## src/rtl/prog_loader_pkg.sv

```systemverilog
// Shared types and constants for the program loader.
// The CHK state is present only when PROG_LOADER_CHECKSUM_EN is defined.
package prog_loader_pkg;

  localparam int unsigned DEFAULT_DEPTH = 256;

  typedef enum logic [2:0] {
    LEN_LO,
    LEN_HI,
    DATA_LO,
    DATA_HI,
`ifdef PROG_LOADER_CHECKSUM_EN
    CHK,
`endif
    RUN,
    ERROR
  } state_t;

endpackage

```

## src/rtl/prog_mem.sv

```systemverilog
// Instruction store: DEPTH x 16, synchronous write, combinational read.
// Contents are deliberately not reset.
module prog_mem #(
  parameter int unsigned DEPTH = 256,
  parameter int unsigned AW    = 8
) (
  input  logic          clk,
  input  logic          we,
  input  logic [AW-1:0] waddr,
  input  logic [15:0]   wdata,
  input  logic [AW-1:0] raddr,
  output logic [15:0]   rdata
);

  logic [15:0] mem [DEPTH];

  always_ff @(posedge clk) begin
    if (we) mem[waddr] <= wdata;
  end

  assign rdata = mem[raddr];

endmodule

```

## src/rtl/prog_loader.sv

```systemverilog
// Byte-stream program loader: length-prefixed 16-bit words into prog_mem, then RUN.
// Optional trailing XOR checksum byte when PROG_LOADER_CHECKSUM_EN is defined.
module prog_loader
  import prog_loader_pkg::*;
#(
  parameter int unsigned DEPTH = DEFAULT_DEPTH
) (
  input  logic        clk,
  input  logic        reset,
  input  logic        rx_valid,
  input  logic [7:0]  rx_byte,
  output logic        rx_ready,
  input  logic [15:0] instrAddr,
  output logic [15:0] instr,
  output logic        cpu_reset,
  output logic        load_done,
  output logic        load_err
);

  localparam int unsigned AW      = (DEPTH > 1) ? $clog2(DEPTH) : 1;
  localparam logic [16:0] DEPTH_W = 17'(DEPTH);

`ifdef PROG_LOADER_CHECKSUM_EN
  localparam state_t LOAD_END = CHK;
`else
  localparam state_t LOAD_END = RUN;
`endif

  state_t      state, next_state;
  logic [7:0]  low;
  logic [15:0] n;
  logic [16:0] wptr;
  logic        xfer;
  logic        mem_we;
  logic [15:0] rd_data;
  logic [15:0] len_word;

`ifdef PROG_LOADER_CHECKSUM_EN
  logic [7:0]  csum;
`endif

  assign xfer     = rx_valid & rx_ready;
  assign len_word = {rx_byte, low};

  always_comb begin
    next_state = state;
    mem_we     = 1'b0;
    case (state)
      LEN_LO:  if (xfer) next_state = LEN_HI;
      LEN_HI: begin
        if (xfer) begin
          if (len_word == 16'd0)                 next_state = LOAD_END;
          else if ({1'b0, len_word} > DEPTH_W)   next_state = ERROR;
          else                                   next_state = DATA_LO;
        end
      end
      DATA_LO: if (xfer) next_state = DATA_HI;
      DATA_HI: begin
        if (xfer) begin
          mem_we = 1'b1;
          if ((wptr + 17'd1) < {1'b0, n}) next_state = DATA_LO;
          else                            next_state = LOAD_END;
        end
      end
`ifdef PROG_LOADER_CHECKSUM_EN
      CHK: begin
        if (xfer) next_state = (rx_byte == csum) ? RUN : ERROR;
      end
`endif
      RUN:     next_state = RUN;
      ERROR:   next_state = ERROR;
      default: next_state = LEN_LO;
    endcase
  end

  always_ff @(posedge clk or posedge reset) begin
    if (reset) begin
      state     <= LEN_LO;
      low       <= '0;
      n         <= '0;
      wptr      <= '0;
      cpu_reset <= 1'b1;
`ifdef PROG_LOADER_CHECKSUM_EN
      csum      <= '0;
`endif
    end else begin
      state     <= next_state;
      // Registered from next_state so the CPU is released on the final-byte edge.
      cpu_reset <= (next_state != RUN);
      if (xfer && (state == LEN_LO || state == DATA_LO)) low <= rx_byte;
      if (xfer && state == LEN_HI) n <= len_word;
      if (mem_we) wptr <= wptr + 17'd1;
`ifdef PROG_LOADER_CHECKSUM_EN
      if (xfer && (state == DATA_LO || state == DATA_HI)) csum <= csum ^ rx_byte;
`endif
    end
  end

  assign rx_ready  = (state != RUN) && (state != ERROR);
  assign load_done = (state == RUN);
  assign load_err  = (state == ERROR);
  assign instr     = (state == RUN && instrAddr < n) ? rd_data : '0;

  prog_mem #(
    .DEPTH (DEPTH),
    .AW    (AW)
  ) u_mem (
    .clk   (clk),
    .we    (mem_we),
    .waddr (wptr[AW-1:0]),
    .wdata ({rx_byte, low}),
    .raddr (instrAddr[AW-1:0]),
    .rdata (rd_data)
  );

endmodule

```

## config.mk

```make
export PLATFORM = ihp-sg13g2
export DESIGN_NAME = prog_loader
export DESIGN_NICKNAME = d
export VERILOG_FILES = /design/src/rtl/prog_loader_pkg.sv /design/src/rtl/prog_mem.sv /design/src/rtl/prog_loader.sv
export SDC_FILE = /design/constraint.sdc
export NUM_CORES = 2
export LEC_CHECK = 0
export BUFFER_PORTS_ARGS = -buffer_cell sg13g2_buf_2
export CORE_MARGIN = 24
export CORE_UTILIZATION = 50
export DETAILED_ROUTE_END_ITERATION = 10
export GPL_TIMING_DRIVEN = 0
export PLACE_DENSITY = 0.68
export SLEW_MARGIN = 20
export SYNTH_ARGS = -nofsm -noshare
export SYNTH_HDL_FRONTEND = slang
export SYNTH_SLANG_ARGS = --single-unit
export TNS_END_PERCENT = 30
```

## constraint.sdc

```tcl
create_clock -name clk -period 2.6 [get_ports clk]
set_input_delay 0.26 -clock clk [delete_from_list [all_inputs] [get_ports clk]]
set_output_delay 0.26 -clock clk [all_outputs]
set_load 0.02 [all_outputs]
```

## Word-level counts from Yosys, hierarchy flattened

Memories as Yosys holds them, arrays and structs flattened.
Cells that the tools add are included.

- $add $sub $neg: 1
- Mux-type cells: 13
- $lt $le $gt $ge: 3
- Eq/ne operators: 8
- Reduce and logical (&&, ||, !) cells: 7
- Bitwise operators: 1

Operators with widths:

| kind | number |
|---|---|
| two-way mux 3 bit | 7 |
| case mux 3 bit (6 select lines) | 1 |
| adder 17 x 1 -> 17 bit, second input constant | 1 |
| less-than comparator 17 x 16 -> 1 bit | 1 |
| > comparator 16 x 9 -> 1 bit, second input constant | 1 |
| logical NOT 16 bit | 1 |
| less-than comparator 16 bit | 1 |
| two-way mux 16 bit | 1 |
| != test 3 bit, second input constant | 3 |
| == test 3 x 2 -> 1 bit, second input constant | 2 |
| == test 3 bit, second input constant | 2 |
| logical AND 1 bit | 4 |
| two-way mux 1 bit | 4 |
| == test 3 x 1 -> 1 bit, second input constant | 1 |
| logical NOT 3 bit | 1 |
| bitwise AND 1 bit | 1 |
| logical OR 1 bit | 1 |

- Output and inout bits: 20
- Memory bits (writable): 4096
- Bits in registers: 45
- Memories kept: 1

Memory list:

| memory | depth | width | read ports | clocked after Yosys merged registers in | wr ports | line | source |
|---|---|---|---|---|---|---|---|
| u_mem.mem | 256 | 16 | 1 | 0 | 1 | prog_mem.sv:15 | `logic [15:0] mem [DEPTH];` |

## Longest topological paths before layout

- Word-level depth: 7
- Gate-level depth with buffers: 13

## By module

From an unflattened synthesis, not the netlist that was laid out.

- Cell total of the unflattened synthesis: 12671
- Area, all modules: 359801.0 um^2

Modules (own cells, without submodules):

| module | cells each | times used | area an instance (um^2) | sequential area each (um^2) |
|---|---|---|---|---|
| prog_mem | 12304 | 1 | 354385.2 | 200658.1 |
| prog_loader | 367 | 1 | 5415.8 | 2204.5 |

## Least setup slack after synthesis

No wires, ideal clock.

- Path type: input port to output port
- Start point: in instrAddr[2]
- End point: out instr[12]
- Setup slack: 0.622 ns
- Stages on the path: 10
- Required time: 2.340 ns
- Arrival time: 1.718 ns
- Cells stage by stage: buf_8 -> buf_4 -> buf_4 -> buf_8 -> buf_4 -> mux4_1 -> mux4_1 -> mux4_1 -> a221oi_1 -> nor3_1

- Cells in the longest elaborated chain, start to end: 3

Ends and longest elaborated chain:

| element | line | source |
|---|---|---|
| start, declared | prog_loader.sv:13 | `input logic [15:0] instrAddr,` |
| branches (longest 2 deep; another with memory (256 x 16 bit)) | n/a |  |
| two-way mux 16 bit * | prog_loader.sv:102 | `assign instr = (state == RUN && instrAddr < n) ? rd_data : '0;` |
| end, declared | prog_loader.sv:14 | `output logic [15:0] instr,` |

Mark *: on every way between the ends.

## Worst setup path in the final report

- Start point: in instrAddr[5]
- End point: out instr[12]

The elaborated chain is that of the path after synthesis.

==> results.tsv <==
stage	metric	value	unit
layout	Layout area overhead	24.83	%
layout	Post-Layout Cell Count	18245	
route	routed vias	134284	
grt	All-Layer GR Usage	0.2207	
layout	final instance area	0.4406	mm^2
floorplan	# rows	221	
yosys	post-synthesis cell type count	39	
clock_network	number of CTS-inserted buffers	715	
route	routed len/inst	76.98	um
route	drt pass-1 iters	5	
route	Detail Route Antenna Nets	0	
floorplan	io pins	47	
yosys	Area contributors post-synth	dfrbpq_1 (57%), mux2_1 (22%), mux4_1 (14%)	
sta	RSZ-0062 raised after global routing	true	
placed_design	placed cell area	0.3918	mm^2
route	Residual DRC	0	
power	Total Power	179.3	mW
placed_design	Cell Count Post-Placement	17202	
sta	Worst-Margin Slew	0.9983	ns
setup_path	crit path kind	in -> out	
clock_network	clk sink count	4141	
grt	vias in the first global route	126293	
sta	Setup Viol. Count Final	60	
sta	number of max-fanout violations in the final report	10	
sta	fmax	288.3	MHz
floorplan	Die H	888.2	um
layout	final net count	18215	
clock_network	Longest Clk Path Bufs	5	
layout	fill cell count	30770	
setup_path	CP required	2.34	ns
placed_design	port bufs	29	
layout	most common cell after layout, fill and taps aside	mux2_1	
floorplan	total core area	0.7017	mm^2
layout	share of layout cells above drive strength 1	0.1339	
sta	Final min period	3.469	ns
setup_path	Worst EP arrival	3.21	ns
placed_design	Detailed Place HPWL	1126000	um
yosys	Syn Inst Count	11983	
yosys	Warnings, synthesis	1	
clock_network	Clock Latency Late Sink	0.61	ns
clock_network	CTS tree	built	
sta	setup ws final	-0.8690	ns
grt	largest net degree at the start of global routing	17	
route	First DRT Iteration DRCs	15978	
power	VDD IR max	0.01037	V
power	pwr dens	407.0	mW/mm^2
sta	Slew Limit Fails	0	
clock_network	clk slew on worst S/H paths	0.02	ns
hold_path	hold crit path type	reg -> reg	
route	Total Wirelength	1404000	um
yosys	syn_area_per_cell	29.45	um^2
route	Via density	7.360	
yosys	Seq/Total Area, Yosys	0.5748	
yosys	Yosys top cell by area	dfrbpq_1	
setup_path	CP Capture Type	output pin	
yosys	flops & latches, synth	4141	
floorplan	Tapcells	0	
grt	global-route wire length before repair	1713000	um
clock_network	H-tree depth	7	
sta	Rel. slew slack	0.6019	
power	Leak	20040	nW
status	failing checks	fanout limit, setup timing	
yosys	Synth Flop Type	dfrbpq_1	
grt	total grt overflow	0	
clock_network	Root Buffer	buf_16	
placed_design	GPL Wtd Cong	0.5542	
sta	Hold Vio Cnt, Final	0	
floorplan	initial core utilization	0.5030	
grt	initial antenna violation count	76	
sta	Clock Skew	0.03953	ns
setup_path	Max Fanout on Critical Path	8	
floorplan	chip width	888.2	um
layout	final core utilization	0.6279	
sta	period utilization	1.334	
status	status	complete, but fails checks	
yosys	Mapped Area	0.3530	mm^2
layout	commonest cells after routing, fill and taps aside	mux2_1 (4172), dfrbpq_1 (4139), tiehi (4096), mux4_1 (1282), buf_1 (1224)	
run	max-cap violations	0	
yosys	post-synth top area share	0.5748	
floorplan	die footprint	0.7889	mm^2
setup_path	Setup crit start kind	input port	
-- critical path: stages --
cell	delay [ns]
buf_2	0.13
buf_1	0.42
buf_4	0.39
buf_2	0.20
buf_2	0.36
nand2_2	0.33
o21ai_1	0.38
a221oi_1	0.12
nor3_2	0.34
buf_2	0.20
-- registers in the layout, summed over array words and instances, names as in the netlist --
register / flops
low: 8
wptr: 17
u_mem.mem: 4096
cpu_reset: 1
state: 3
n: 16
-- layer usage --
layer   global-route usage  up-vias  wire length [um]
Metal3              0.3753     8820            651100
Metal5             0.02665        -             51040
Metal2              0.4203    66872            537700
Metal1                   -    57391                 -
Metal4             0.06674     1201            164600
-- what timing repair did --
action                     4_1_cts  5_1_grt
setup endpoints to repair     1674     1342
hold endpoints to repair         4        0
setup buffers                  219       52
cloned                           0        0
pin swaps                       57       39
hold buffers                     2        0
gates resized for setup       1512      224
-- power breakdown --
part / switching [mW] / internal, mW
combinational: 13.7 / 8.62
sequential: 1.84 / 93.3
clock: 21.5 / 40.4
total: 37.0 / 142
-- synthesized netlist by cell type, types with 6 or more instances --
library cell,instances
or2_1,6
nand3_1,25
nor2_1,155
a21o_1,8
xnor2_1,22
inv_1,36
buf_1,557
nand2_1,263
a22oi_1,15
nand2b_1,46
mux4_1,1282
buf_16,7
o21ai_1,112
and2_1,15
buf_2,267
buf_8,179
dfrbpq_1,4141
nand4_1,6
buf_4,449
nor2b_1,50
nor3_1,27
a221oi_1,12
mux2_1,4183
nor4_1,14
a21oi_1,82
-- kinds of logic after synthesis --
group / share of synthesized area
and+or+nand+nor: 0.01429
AOI/OAI and AO/OA: 0.006270
DFF: 0.5748
buffers and inverters: 0.05024
xor gates and xnor gates: 0.0009459
muxes: 0.3535
other: 0.00002056
-- final cells by class --
class	count	area, um^2	area share
Timing Repair Buffer	1396	19870	0.04510
Tie cell	4096	29730	0.06747
Sequential cell	4141	202900	0.4604
Antenna cell	51	277.6	0.0006301
Buffer	1456	22200	0.05039
Clock buffer	721	32700	0.07423
Multi-Input combinational cell	6344	132700	0.3012
Inverter	38	212.3	0.0004818
Clock inverter	2	12.70	0.00002883
-- through the flow --
stage          TNS [ns]  setup WS [ns]  hold slack (ns)
4_1_cts          -12.89        -0.8165           0.1480
3_3_place_gp     -78.87         -2.219           0.3076
6_report         -12.48        -0.8690           0.3129
2_1_floorplan         0         0.6218           0.2985
3_5_place_dp    -531.56         -5.676           0.3091
5_1_grt          -12.97        -0.8641           0.1693
-- worst paths after layout --
path,start,to,slack [ns],cells past startpoint
worst max-delay path,instrAddr[5],instr[12],-0.87,10
worst min-delay path,u_mem.mem[74][4],u_mem.mem[74][4],0.31,1
worst max register to register,low[6],u_mem.mem[202][6],-0.09,5
worst min register to register,u_mem.mem[74][4],u_mem.mem[74][4],0.31,1
max in group asynchronous,reset,low[1],1.29,6
min in group asynchronous,reset,low[6],0.48,3
(Power assumes the default switching activity.)
